--- config.mk ---
export PLATFORM = ihp-sg13g2
export DESIGN_NAME = hi_lo_muldiv_flat
export DESIGN_NICKNAME = d
export VERILOG_FILES = /design/src/rtl/hi_lo_muldiv_pkg.sv /design/src/rtl/hi_lo_muldiv_if.sv /design/src/rtl/hi_lo_muldiv_iter_core.sv /design/src/rtl/hi_lo_muldiv.sv /design/src/flat_wrapper.sv
export SDC_FILE = /design/constraint.sdc
export NUM_CORES = 1
export LEC_CHECK = 0
export ABC_AREA = 1
export CORE_ASPECT_RATIO = 1.4
export CORE_MARGIN = 22
export CORE_UTILIZATION = 45
export DETAILED_ROUTE_END_ITERATION = 7
export DONT_BUFFER_PORTS = 1
export PLACE_DENSITY = 0.7
export SLEW_MARGIN = 20
export SYNTH_ARGS = -nofsm -noshare
export SYNTH_HDL_FRONTEND = slang
export SYNTH_SLANG_ARGS = --single-unit
--- constraint.sdc ---
create_clock -name clock -period 3.24 [get_ports clock]
set_clock_uncertainty 0.1 [all_clocks]
set_input_delay 0.324 -clock clock [delete_from_list [all_inputs] [get_ports clock]]
set_output_delay 0.324 -clock clock [all_outputs]
set_load 0.01 [all_outputs]
--- src/rtl/hi_lo_muldiv_pkg.sv ---
// muldiv_pkg: shared encodings and sizes for the HI/LO multiply/divide unit.
// Latency: n/a (types and constants only).
// Backpressure: n/a.
package muldiv_pkg;

  localparam int DEF_WIDTH = 32;
  localparam int CNT_W     = $clog2(DEF_WIDTH);

  typedef enum logic [1:0] {
    OP_MULT  = 2'b00,
    OP_MULTU = 2'b01,
    OP_DIV   = 2'b10,
    OP_DIVU  = 2'b11
  } op_e;

  typedef enum logic [1:0] {
    S_IDLE = 2'd0,
    S_BUSY = 2'd1,
    S_DONE = 2'd2
  } state_e;

endpackage

--- src/rtl/hi_lo_muldiv_if.sv ---
// hi_lo_muldiv_if: operand/command/result bundle between pipeline and HI/LO unit.
// Latency: n/a (wires only).
// Backpressure: busy from the slave stalls the master's MFHI/MFLO/muldiv issue.
interface hi_lo_muldiv_if
  import muldiv_pkg::*;
#(
  parameter int WIDTH = DEF_WIDTH
);
  logic             start;
  logic [1:0]       op;
  logic [WIDTH-1:0] opA;
  logic [WIDTH-1:0] opB;
  logic             mthiEn;
  logic             mtloEn;
  logic [WIDTH-1:0] mtData;
  logic             busy;
  logic             done;
  logic [WIDTH-1:0] hi;
  logic [WIDTH-1:0] lo;

  modport master (
    output start, op, opA, opB, mthiEn, mtloEn, mtData,
    input  busy, done, hi, lo
  );

  modport slave (
    input  start, op, opA, opB, mthiEn, mtloEn, mtData,
    output busy, done, hi, lo
  );
endinterface

--- src/rtl/hi_lo_muldiv_iter_core.sv ---
// muldiv_iter_core: 2*WIDTH working register doing one radix-2 mul or div step per cycle.
// Latency: step_res is combinational from the register; the register advances on each step edge.
// Backpressure: none; the parent FSM sequences load/step.
module muldiv_iter_core
  import muldiv_pkg::*;
#(
  parameter int WIDTH = DEF_WIDTH
) (
  input  logic               clock,
  input  logic               reset,
  input  logic               load,
  input  logic               step,
  input  logic               is_div,
  input  logic [WIDTH-1:0]   init_lo,
  input  logic [WIDTH-1:0]   init_opnd,
  output logic [2*WIDTH-1:0] step_res
);

  logic [2*WIDTH-1:0] acc_q, acc_d;
  logic [WIDTH-1:0]   opnd_q, opnd_d;
  logic [WIDTH:0]     rem_sh, diff, sum;

  // One step: shift-right/add for multiply, shift-left/trial-subtract for divide.
  always_comb begin
    rem_sh = {acc_q[2*WIDTH-1:WIDTH], acc_q[WIDTH-1]};
    diff   = rem_sh - {1'b0, opnd_q};
    sum    = {1'b0, acc_q[2*WIDTH-1:WIDTH]} + (acc_q[0] ? {1'b0, opnd_q} : '0);
    if (is_div) begin
      // diff MSB clear means the trial subtract did not borrow: keep it, quotient bit 1.
      if (!diff[WIDTH]) step_res = {diff[WIDTH-1:0], acc_q[WIDTH-2:0], 1'b1};
      else              step_res = {rem_sh[WIDTH-1:0], acc_q[WIDTH-2:0], 1'b0};
    end else begin
      step_res = {sum, acc_q[WIDTH-1:1]};
    end
  end

  // Working register next-state: load seeds {0, x}, step applies one iteration.
  always_comb begin
    acc_d  = acc_q;
    opnd_d = opnd_q;
    if (load) begin
      acc_d  = {{WIDTH{1'b0}}, init_lo};
      opnd_d = init_opnd;
    end else if (step) begin
      acc_d = step_res;
    end
  end

  // Working register state.
  always_ff @(posedge clock) begin
    if (reset) begin
      acc_q  <= '0;
      opnd_q <= '0;
    end else begin
      acc_q  <= acc_d;
      opnd_q <= opnd_d;
    end
  end

endmodule

--- src/rtl/hi_lo_muldiv.sv ---
// hi_lo_muldiv: iterative MULT/MULTU/DIV/DIVU unit owning HI/LO, with MTHI/MTLO writes.
// Latency: WIDTH+1 cycles start-to-done (1 cycle for zero operands with MULDIV_FAST_ZERO_EN).
// Backpressure: busy stalls the pipeline; start during busy is dropped; start beats MTHI/MTLO.
module hi_lo_muldiv
  import muldiv_pkg::*;
#(
  parameter int WIDTH = DEF_WIDTH
) (
  input logic            clock,
  input logic            reset,
  hi_lo_muldiv_if.slave  bus
);

  localparam int CW = (WIDTH == DEF_WIDTH) ? CNT_W : $clog2(WIDTH);

  state_e             state_q, state_d;
  logic [CW-1:0]      cnt_q, cnt_d;
  logic               is_div_q, is_div_d;
  logic               neg_q, neg_d;
  logic               rem_neg_q, rem_neg_d;
  logic               div0_q, div0_d;
  logic               busy_q, busy_d;
  logic               done_q, done_d;
  logic [WIDTH-1:0]   hi_q, hi_d, lo_q, lo_d;

  logic               op_is_div, op_signed, a_neg, b_neg;
  logic               accept, fast_zero, core_load, core_step;
  logic [WIDTH-1:0]   a_mag, b_mag, init_lo, init_opnd;
  logic [2*WIDTH-1:0] step_res, prod_fix;
  logic [WIDTH-1:0]   quot_fix, rem_fix;

  // Operand decode: magnitudes for signed ops; the core always works unsigned.
  always_comb begin
    op_is_div = (bus.op == OP_DIV) || (bus.op == OP_DIVU);
    op_signed = (bus.op == OP_MULT) || (bus.op == OP_DIV);
    a_neg     = op_signed & bus.opA[WIDTH-1];
    b_neg     = op_signed & bus.opB[WIDTH-1];
    a_mag     = a_neg ? -bus.opA : bus.opA;
    b_mag     = b_neg ? -bus.opB : bus.opB;
    accept    = bus.start && (state_q != S_BUSY);
`ifdef MULDIV_FAST_ZERO_EN
    fast_zero = (bus.opA == '0) || (bus.opB == '0);
`else
    fast_zero = 1'b0;
`endif
    core_load = accept && !fast_zero;
    core_step = (state_q == S_BUSY);
    init_lo   = op_is_div ? a_mag : b_mag;
    init_opnd = op_is_div ? b_mag : a_mag;
  end

  muldiv_iter_core #(.WIDTH(WIDTH)) u_core (
    .clock     (clock),
    .reset     (reset),
    .load      (core_load),
    .step      (core_step),
    .is_div    (is_div_q),
    .init_lo   (init_lo),
    .init_opnd (init_opnd),
    .step_res  (step_res)
  );

  // Sign fix-up of the final step; remainder follows the dividend, div-by-zero forces all-ones.
  always_comb begin
    prod_fix = neg_q ? -step_res : step_res;
    quot_fix = div0_q ? '1 : (neg_q ? -step_res[WIDTH-1:0] : step_res[WIDTH-1:0]);
    rem_fix  = rem_neg_q ? -step_res[2*WIDTH-1:WIDTH] : step_res[2*WIDTH-1:WIDTH];
  end

  // FSM next-state, HI/LO update and MTHI/MTLO writes (IDLE and DONE behave alike).
  always_comb begin
    state_d   = state_q;
    cnt_d     = cnt_q;
    is_div_d  = is_div_q;
    neg_d     = neg_q;
    rem_neg_d = rem_neg_q;
    div0_d    = div0_q;
    busy_d    = 1'b0;
    done_d    = 1'b0;
    hi_d      = hi_q;
    lo_d      = lo_q;
    case (state_q)
      S_BUSY: begin
        if (cnt_q == CW'(WIDTH - 1)) begin
          state_d = S_DONE;
          cnt_d   = '0;
          done_d  = 1'b1;
          if (is_div_q) begin
            hi_d = rem_fix;
            lo_d = quot_fix;
          end else begin
            {hi_d, lo_d} = prod_fix;
          end
        end else begin
          cnt_d  = cnt_q + CW'(1);
          busy_d = 1'b1;
        end
      end
      default: begin
        state_d = S_IDLE;
        if (accept) begin
          is_div_d  = op_is_div;
          neg_d     = a_neg ^ b_neg;
          rem_neg_d = a_neg;
          div0_d    = (bus.opB == '0);
          cnt_d     = '0;
          if (fast_zero) begin
            state_d = S_DONE;
            done_d  = 1'b1;
            if (op_is_div && (bus.opB == '0)) begin
              hi_d = bus.opA;
              lo_d = '1;
            end else begin
              hi_d = '0;
              lo_d = '0;
            end
          end else begin
            state_d = S_BUSY;
            busy_d  = 1'b1;
          end
        end else begin
          if (bus.mthiEn) hi_d = bus.mtData;
          if (bus.mtloEn) lo_d = bus.mtData;
        end
      end
    endcase
  end

  // FSM and output registers; reset aborts any operation in flight.
  always_ff @(posedge clock) begin
    if (reset) begin
      state_q   <= S_IDLE;
      cnt_q     <= '0;
      is_div_q  <= 1'b0;
      neg_q     <= 1'b0;
      rem_neg_q <= 1'b0;
      div0_q    <= 1'b0;
      busy_q    <= 1'b0;
      done_q    <= 1'b0;
      hi_q      <= '0;
      lo_q      <= '0;
    end else begin
      state_q   <= state_d;
      cnt_q     <= cnt_d;
      is_div_q  <= is_div_d;
      neg_q     <= neg_d;
      rem_neg_q <= rem_neg_d;
      div0_q    <= div0_d;
      busy_q    <= busy_d;
      done_q    <= done_d;
      hi_q      <= hi_d;
      lo_q      <= lo_d;
    end
  end

  assign bus.busy = busy_q;
  assign bus.done = done_q;
  assign bus.hi   = hi_q;
  assign bus.lo   = lo_q;

endmodule

--- src/flat_wrapper.sv ---
// flat-port wrapper written by rule: the top's interface ports become plain ports
module hi_lo_muldiv_flat import muldiv_pkg::*;
#(
  parameter int WIDTH = DEF_WIDTH
)
  (clock, reset, bus_start, bus_op, bus_opA, bus_opB, bus_mthiEn, bus_mtloEn, bus_mtData, bus_busy, bus_done, bus_hi, bus_lo);
  hi_lo_muldiv_if #(.WIDTH(WIDTH)) bus_i ();
  input logic clock;
  input logic reset;
  input wire logic [$bits(bus_i.start)-1:0] bus_start;
  input wire logic [$bits(bus_i.op)-1:0] bus_op;
  input wire logic [$bits(bus_i.opA)-1:0] bus_opA;
  input wire logic [$bits(bus_i.opB)-1:0] bus_opB;
  input wire logic [$bits(bus_i.mthiEn)-1:0] bus_mthiEn;
  input wire logic [$bits(bus_i.mtloEn)-1:0] bus_mtloEn;
  input wire logic [$bits(bus_i.mtData)-1:0] bus_mtData;
  output wire logic [$bits(bus_i.busy)-1:0] bus_busy;
  output wire logic [$bits(bus_i.done)-1:0] bus_done;
  output wire logic [$bits(bus_i.hi)-1:0] bus_hi;
  output wire logic [$bits(bus_i.lo)-1:0] bus_lo;
  assign bus_i.start = bus_start;
  assign bus_i.op = bus_op;
  assign bus_i.opA = bus_opA;
  assign bus_i.opB = bus_opB;
  assign bus_i.mthiEn = bus_mthiEn;
  assign bus_i.mtloEn = bus_mtloEn;
  assign bus_i.mtData = bus_mtData;
  assign bus_busy = bus_i.busy;
  assign bus_done = bus_i.done;
  assign bus_hi = bus_i.hi;
  assign bus_lo = bus_i.lo;
  hi_lo_muldiv #(.WIDTH(WIDTH)) u_core (.clock(clock), .reset(reset), .bus(bus_i));
endmodule
==> results of run 1 <==
[final cells by class]
class | count | area, µm² | share of cell area, %
clock buffer | 49 | 2220 | 5.76
clock inverter | 13 | 70.8 | 0.184
tie | 173 | 1260 | 3.26
multi-input combinational | 1845 | 17900 | 46.5
timing repair buffer | 818 | 6860 | 17.8
sequential | 173 | 8480 | 22.0
inverter | 302 | 1730 | 4.50
[stage by stage]
step	hold slack [ps]	utilization, %	TNS [ps]	cells	instance area [µm²]
6_report	3.05	58.8	-36240	3373	38600
5_1_grt	-13.7	58.8	-52760	3373	38600
4_1_cts	12.5	56.0	-13150	3295	36700
3_5_place_dp	174	49.1	-19410	2993	32200
3_3_place_gp	174	49.1	-14430	2993	32200
2_1_floorplan	160	-	-57.8	2663	31000
[power by group through the flow]
stage | combinational [W] | sequential [W] | clock, W
6_report | 0.00273 | 0.00325 | 0.00310
5_1_grt | 0.00292 | 0.00327 | 0.00320
4_1_cts | 0.00228 | 0.00325 | 0.00308
3_5_place_dp | 0.00197 | 0.00327 | 0
3_3_place_gp | 0.00195 | 0.00327 | 0
2_1_floorplan | 0.00142 | 0.00320 | 0
[logic make-up (layout without fill, tap and decap cells)]
| logic type | after synthesis | after routing |
|---|---|---|
| DFF | 173 | 173 |
| AOI/OAI and AO/OA | 589 | 589 |
| other | 1 | 173 |
| and+or+nand+nor | 1154 | 1154 |
| buffers and inverters | 472 | 1182 |
| xor gates and xnor gates | 100 | 100 |
| muxes | 2 | 2 |
[sequential cells by signal, indices dropped and copies added (netlist names), 2 cells and up]
register / cells
u_core.state_q: 2
u_core.u_core.opnd_q: 32
u_core.bus.hi: 32
u_core.cnt_q: 5
u_core.u_core.acc_q: 64
u_core.bus.lo: 32
[worst max-delay path by stage]
stage                       startpoint                 to  slack, ps  depth (start not counted)
2_1_floorplan  u_core.u_core.opnd_q[0]  u_core.bus.hi[21]        -30                         44
3_3_place_gp   u_core.u_core.opnd_q[1]  u_core.bus.hi[17]       -550                         40
3_5_place_dp   u_core.u_core.opnd_q[0]  u_core.bus.hi[17]       -580                         40
4_1_cts        u_core.u_core.opnd_q[0]  u_core.bus.hi[26]       -340                         41
5_1_grt        u_core.u_core.opnd_q[1]  u_core.bus.hi[28]       -880                         44
6_report       u_core.u_core.opnd_q[0]  u_core.bus.hi[28]       -730                         44
[layout by cell type, fill, tap and decap left out, types with 14 or more instances in the layout]
cell / count
sg13g2_nand2_1: 268
sg13g2_buf_1: 709
sg13g2_a21oi_1: 230
sg13g2_nor2_2: 84
sg13g2_nand3b_1: 14
sg13g2_buf_8: 35
sg13g2_xnor2_1: 70
sg13g2_xor2_1: 30
sg13g2_a21oi_2: 59
sg13g2_buf_2: 57
sg13g2_buf_16: 53
sg13g2_nand2_2: 136
sg13g2_nor3_1: 68
sg13g2_dfrbpq_1: 168
sg13g2_nand3_1: 125
sg13g2_a22oi_1: 51
sg13g2_o21ai_1: 190
sg13g2_tiehi: 173
sg13g2_nor3_2: 35
sg13g2_nand2b_1: 57
sg13g2_inv_1: 281
sg13g2_nand4_1: 17
sg13g2_nor2_1: 257
sg13g2_nor2b_1: 49
sg13g2_inv_2: 28
sg13g2_a221oi_1: 52
[metal layers]
layer	wire length [µm]	global-route usage, %	part of all wire, %	up-vias
Metal1	-	-	-	9881
Metal2	45700	35.6	45	9776
Metal3	35400	17.4	35	1970
Metal4	20600	5.63	20	113
Metal5	755	0.113	0.74	-
[what timing repair did]
action,4_1_cts,5_1_grt
setup buffers,246,135
gates resized for setup,104,250
hold endpoints to repair,1,1
endpoints found under the setup margin,63,107
pin swaps,56,145
hold buffers,1,1
[critical path: cells and delay by family, from the launching register on]
| family | cells | cell delay [ps] |
|---|---|---|
| flip-flops | 1 | 210 |
| buffers and inverters | 8 | 770 |
| AND/OR/NAND/NOR | 33 | 2410 |
| AO/OA/AOI/OAI | 3 | 340 |
==> results by stage, run 1 <==
Global routing:
- The total track usage is 14.0%.
- The global route total overflow is 0.
- The initial antenna violation count is 0.
- The pin count of the biggest net entering global routing is 94.
- The global-route wire length before repair is 143,000 µm.
- The via count of the first global-routing pass is 19,192.

Die:
- The starting density of the core is 45.2%.
- The width of the die is 261 µm.
- The core region is 0.0656 mm².
- The total die area is 0.0908 mm².
- The height of the die is 348 µm.
- During tapcell insertion the tool placed 0 well taps.
- In this run the core area contains 80 standard-cell rows.
- The top-level I/O count is 169.

Yosys:
- By count the netlist is led by sg13g2_nand2_1, sg13g2_nor2_1, sg13g2_inv_1, sg13g2_a21oi_1, sg13g2_o21ai_1.
- After synthesis, the mean cell area works out to 11.9 µm².
- The sequential element share of the synthesized area is 28.6%.
- The most used flip-flop cell after synthesis is sg13g2_dfrbpq_1.
- The number of warnings printed during yosys synthesis is 1.
- Yosys attributes the largest share of cell area to sg13g2_dfrbpq_1, sg13g2_nand2_1, sg13g2_a21oi_1.
- The main combinational cell family by area after synthesis is simple AND/OR/NAND/NOR gates.
- The library cell occupying the most area in the post-synthesis netlist is sg13g2_dfrbpq_1.
- Measured against the total synthesized area, the mux share comes to 0.128%.
- The share of synthesized area in the top cell type comes to 28.6%.
- The synthesized netlist devotes 32.4% of its cell area to simple gates.
- Synthesis produced 2,491 cells.
- Summing the areas of all compound-gate instances in the mapped netlist gives 19.6% of the synthesized area.
- The most common cell in the synthesized netlist is sg13g2_nand2_1.
- Summing the areas of all xor and xnor instances in the mapped netlist gives 4.89% of the synthesized area.
- After synthesis, the netlist uses 42 different library cells.
- The flip-flop and latch count after synthesis is 173.
- The cell area after technology mapping is 0.0297 mm².

Placed design:
- The post-DP HPWL is 76,500 µm.
- The count of buffers added on input and output ports is 0.
- The pre-CTS setup slack is -583 ps.
- The weighted congestion at the end of routability-driven global placement is 0.587.

Critical path:
- Setup slack on the worst reg-to-reg path comes out at -730 ps.
- The critical path capture point type is a register.
- Data on the critical path arrives at its endpoint at 4050 ps.
- Along the worst path, the maximum fanout reaches 4.
- The worst setup path is launched from a register.
- The startpoint identified for the worst register-to-register timing path is u_core.u_core.opnd_q[0].
- The slowest stage cell on the critical path is sg13g2_dfrbpq_2.
- The capture instance of the worst register-to-register path is u_core.bus.hi[28].
- The worst endpoint required time is 3320 ps.
- The worst setup path is of the reg2reg kind.
- The number of cells on the worst reg-to-reg path is 44.
- For this run, the slowest stage of the critical path takes 210 ps.
- The cell with the most instances on the worst path is sg13g2_nand2_2.

Worst hold path:
- The beginning of the worst hold path is reset.
- The type of the most critical hold path is in2reg.
- The end point of the worst hold path is u_core.u_core.opnd_q[0].
- The hold-critical path depth is 1.

CTS:
- The CTS H-tree depth is 5.
- TritonCTS built the clock tree.
- The clock-pin slew reported for the worst setup and hold paths after clock tree synthesis is 20 ps.
- The tree is rooted in a sg13g2_buf_16.
- For the worst-skew pair, the clock arrives at the later sink with an insertion delay of 310 ps.
- The total number of clock tree sinks is 173.
- Clock tree synthesis inserted a total of 49 buffers.
- No sink is reached through more buffers than the 3 on the longest clock path.

Power:
- Of the total power, combinational logic draws 30.0%.
- The portion of total power attributed to sequential cells is 35.8%.
- The part of the power in the clock network is 34.1%.
- For this design the total switching power over the nets is 0.00263 W.
- The switching part of the total is 29.0%.
- After layout, the design draws a total of 0.00908 W.
- The largest vdd supply drop is 6.69 mV.
- The leakage power total is 1930 nW.
- The power density over the cells is 235 mW/mm².
- The internal portion of total power is 0.00645 W.

Cells and area:
- The antenna diode count is 0.
- The share of cells above drive strength 1 is 15.8%.
- At the end of the flow, the number of nets in the layout was 3,465.
- Fill cells in the final layout number 3,587.
- Compared with the post-synthesis result, the final layout area differs by 29.9%.

Timing:
- The final critical-path required period is 3970 ps.
- Static timing analysis puts the maximum clock frequency at 252 MHz.
- The final-report setup violation count is 88.
- The max-fanout violation count is 1.
- The relative slew slack is 79.0%.
- The number of pins exceeding their max-slew limit in the final report is 0.
- Across all setup checks in the final design, the least slack found is -728 ps.
- In the finished design, the share of the clock period the worst path needs comes to 122%.
- At the pin with the least slew margin, the transition time is 527 ps.
- The number of failing hold endpoints at the final stage is 0.
- Setup repair after global routing could not meet its margin everywhere.

Detailed routing:
- The DRC violations left is 0.
- The number of detailed-routing iterations run before antenna repair is 5.
- For this block, the initial DRC count from the detailed router was 2,414.
- The detailed-route wire length is 102,000 µm.
- The final route contains 21,740 vias.
- The final routed wire length divided by cell count is 30.4 µm.
- In the routed layout, each cell is associated on average with a via count of 6.45.
- The number of antenna-violating nets in the routed design is 0.

Status:
- The checks that failed: max-fanout violations, negative setup slack.
- The run finished, with violations left.

Flow run:
- The tool flagged a number of max-cap violations equal to 0.
No activity file was read; power rests on OpenSTA's default activity.
==> run 2, diff against run 1 <==
GPL_TIMING_DRIVEN = 0   (was default)
==> run 2 against run 1 <==
Compared with the run above:
- the run still ends with max-fanout violations, negative setup slack unresolved
- core utilization fell by 1.4 points
- final area decreased by 2.4%
- combinational power shrank 2%
- largest cell class unchanged
- critical path depth up 2
- worst hold slack better by 90 ps
==> results by stage, run 2 (synthesis gave the netlist of run 1 again) <==
Cells and area:
- Relative to the synthesized area, the layout overhead comes to 26.8%.
- The fill cell instance count of the final layout is 3,752 (+4.6%).
- The share of the core filled with cells is 57.4% (-1.4 points).
- The post-layout net count is 3,203 (-7.6%).
- The antenna diode count is 0 (unchanged).
- In the layout the commonest cells are sg13g2_buf_1, sg13g2_inv_1, sg13g2_nand2_1.
- The share of cells above drive strength 1 is 17.7% (+1.9 points).
- The register with the most flip-flops is u_core.u_core.acc_q.
- The post-route standard cell area excluding fillers is 0.0376 mm² (-2.4%).
- The library cell used most frequently in the layout, excluding fill and tap cells, is sg13g2_buf_1.
- The number of flip-flops under the largest register name is 64 (unchanged).

Timing:
- The maximum clock frequency was 240 MHz (-4.6%).
- Setup repair after global routing could not meet its margin everywhere.
- The final-report setup violation count is 97 (+10%).
- The number of failing hold endpoints at the final stage is 0 (unchanged).
- The number of pins exceeding their max-slew limit in the final report is 0 (unchanged).
- The ratio of final minimum period to clock period came to 128% (+5.9 points).
- The final critical-path setup slack is -919 ps (-191 ps).
- The slew at the pin with the worst max-slew slack is 386 ps (-141 ps).
- The relative slew slack is 84.6% (+5.6 points).
- The max-fanout violation count was 1 (unchanged).
- The final critical-path required period is 4160 ps (+191 ps).

Critical path:
- The number of cells on the worst reg-to-reg path was 46 (+4.5%).
- The critical register-to-register path startpoint is u_core.u_core.opnd_q[0].
- The endpoint identified for the worst register-to-register timing path is u_core.bus.hi[27].
- The most critical setup path has its endpoint at u_core.bus.hi[27].
- The worst setup path is captured at a register.
- Counting stages on the worst path, the most repeated cell is sg13g2_nand2_2.
- In this run the worst setup path begins at u_core.u_core.opnd_q[0].
- The maximum cell stage delay along the critical path was 240 ps (+30 ps).
- The worst setup path is launched from a register.
- The kind of critical path is reg2reg.
- The maximum net fanout on the critical path is 7 (+3).
- The slowest stage cell on the critical path is sg13g2_dfrbpq_2.
- The reg-to-reg setup timing slack is -920 ps (-190 ps).
- The worst endpoint required time is 3310 ps (about the same).
- The worst path arrival time is 4230 ps (+180 ps).

Detailed routing:
- The number of detailed-routing iterations run before antenna repair is 5 (unchanged).
- The number of antenna-violating nets in the routed design is 0 (unchanged).
- The routed length on Metal4 is 19,300 µm (-6.1%).
- The DRC violations left is 0 (unchanged).
- The detailed-route wire length was 106,000 µm (+3.9%).
- The wire length on Metal2 is 48,300 µm (+5.7%).
- The number of DRC markers after the initial detailed-route iteration is 2,491 (+3.2%).
- The via-per-instance ratio came to 6.68 (+3.6%).
- The via count is 20,779 (-4.4%).
- The total length of routed Metal3 wires is 38,400 µm (+8.6%).
- The final routed wire length divided by cell count is 34.2 µm (+13%).

Power:
- The largest vdd supply drop is 4.03 mV (-40%).
- The power density over the cells is 239 mW/mm² (+1.6%).
- The switching part of the total is 28.8% (-0.21 points).
- The total net switching power was 0.00259 W (-1.5%).
- The part of the power in the clock network is 34.3% (+0.2 points).
- The internal portion of total power is 0.00641 W (-0.51%).
- The logic gate share of total power came to 29.8% (-0.2 points).
- The leakage power total was 1980 nW (+2.6%).
- The portion of total power attributed to sequential cells is 36.0% (+0.2 points).

Global routing:
- The pin count of the biggest net entering global routing came to 17 (-82%).
- The total track usage is 14.6% (+0.54 points).
- The initial antenna violation count was 0 (unchanged).
- The via count of the first global-routing pass was 17,737 (-7.6%).
- The global-route wire length before repair is 144,000 µm (+0.62%).
- The global route total overflow is 0 (unchanged).

Placed design:
- The number of buffers added on ports is 0 (unchanged).
- The post-DP HPWL is 86,200 µm (+13%).
- The weighted congestion at the end of routability-driven global placement came to 0.585 (-0.31%).
- The placed cell area is 0.0318 mm² (-1.1%).

CTS:
- The clock latency of the later-clocked register in the worst-skew pair is 310 ps (about the same).
- The CTS H-tree depth is 5 (unchanged).
- The TritonCTS buffer count is 49 (unchanged).
- The clock-pin slew reported for the worst setup and hold paths after clock tree synthesis is 20 ps (about the same).
- The total number of clock tree sinks is 173 (unchanged).
- The maximum root-to-sink buffer count is 3 (unchanged).
- The CTS tree is built.
- The quantity of hold-fixing buffers added after cts is 0 (-1).
- The cell sitting at the root of the clock tree is a sg13g2_buf_16.

Die:
- The width of the die was 261 µm (unchanged).
- The starting density of the core is 45.2% (unchanged).
- The total die area is 0.0908 mm² (unchanged).
- The top-level I/O count is 169 (unchanged).
- The area of the core is 0.0656 mm² (unchanged).
- The height of the die is 348 µm (unchanged).
- The number of placement rows was 80 (unchanged).
- The tapcell count is 0 (unchanged).

Status:
- The final reports fail on max-fanout violations, negative setup slack.
- The flow ran to the end, but the final reports show violations.

Worst hold path:
- In this run the worst hold path is classified as in2reg.

Flow run:
- The max-capacitance violation count is 0 (unchanged).
## run 2: cell count changes in the layout (fill, tap and decap cells not counted), sizes merged
cell	before	now
dlygate4sd3	2	0
dlygate4sd2	0	1
buf	865	604
## run 2: metrics by stage
stage	instances	setup WS, ps	power [W]	hold WS, ps	TNS, ps
after floorplan	2663	-28.3	0.00462	160	-57.8
after global placement	2663	-827	0.00518	176	-32360
after detailed placement	2778	-1260	0.00529	179	-66260
after CTS	2916	-764	0.00850	31.6	-32800
after global routing	3111	-1110	0.00927	24.2	-64710
final	3111	-919	0.00901	93.0	-43340
## run 2: layer usage
metal | vias to the layer above | share of wire, % | global-route usage [%]
Metal5 | - | 0.33 | 0
Metal4 | 48 | 18 | 4.74
Metal3 | 1780 | 36 | 18.8
Metal2 | 9597 | 45 | 37.3
Metal1 | 9354 | - | -
## run 2: power groups by stage
stage,sequential [W],clock (W),combinational [W]
after floorplan,0.00320,0,0.00142
after global placement,0.00325,0,0.00193
after detailed placement,0.00326,0,0.00203
after CTS,0.00324,0.00308,0.00219
after global routing,0.00325,0.00317,0.00284
final,0.00324,0.00309,0.00268
## run 2: worst min-delay path by stage
stage | startpoint | to | slack (ps) | depth (start not counted)
floorplan | u_core.cnt_q[2] | u_core.cnt_q[2] | 160 | 2
global placement | u_core.cnt_q[2] | u_core.cnt_q[2] | 180 | 2
detailed placement | u_core.cnt_q[2] | u_core.cnt_q[2] | 180 | 2
CTS | bus_mtData[27] | u_core.bus.lo[27] | 30 | 2
global route | bus_mtData[27] | u_core.bus.lo[27] | 20 | 2
finish | bus_mtData[27] | u_core.bus.lo[27] | 90 | 2
## run 2: worst max-delay path, delay by kind of cell, from the launching register on
| family | cells | cell delay (ps) |
|---|---|---|
| simple gates | 38 | 2950 |
| buf+inv | 6 | 500 |
| flops | 1 | 240 |
| compound gates | 2 | 230 |
## run 2: area by class of cell
class | count | area [µm²] | area share (%)
Inverter | 302 | 1770 | 4.69
Clock inverter | 13 | 70.8 | 0.188
Timing Repair Buffer | 393 | 3380 | 8.99
Tie cell | 173 | 1260 | 3.34
Sequential cell | 173 | 8480 | 22.5
Multi-Input combinational cell | 1845 | 17800 | 47.4
Clock buffer | 49 | 2220 | 5.91
Buffer | 163 | 2610 | 6.92
## run 2: repair_timing
item / in CTS / in global routing
hold endpoints to repair: 0 / 0
gates cloned: 0 / 0
setup endpoints to repair: 101 / 112
pin swaps: 43 / 173
setup buffers: 76 / 253
gates resized for setup: 76 / 239
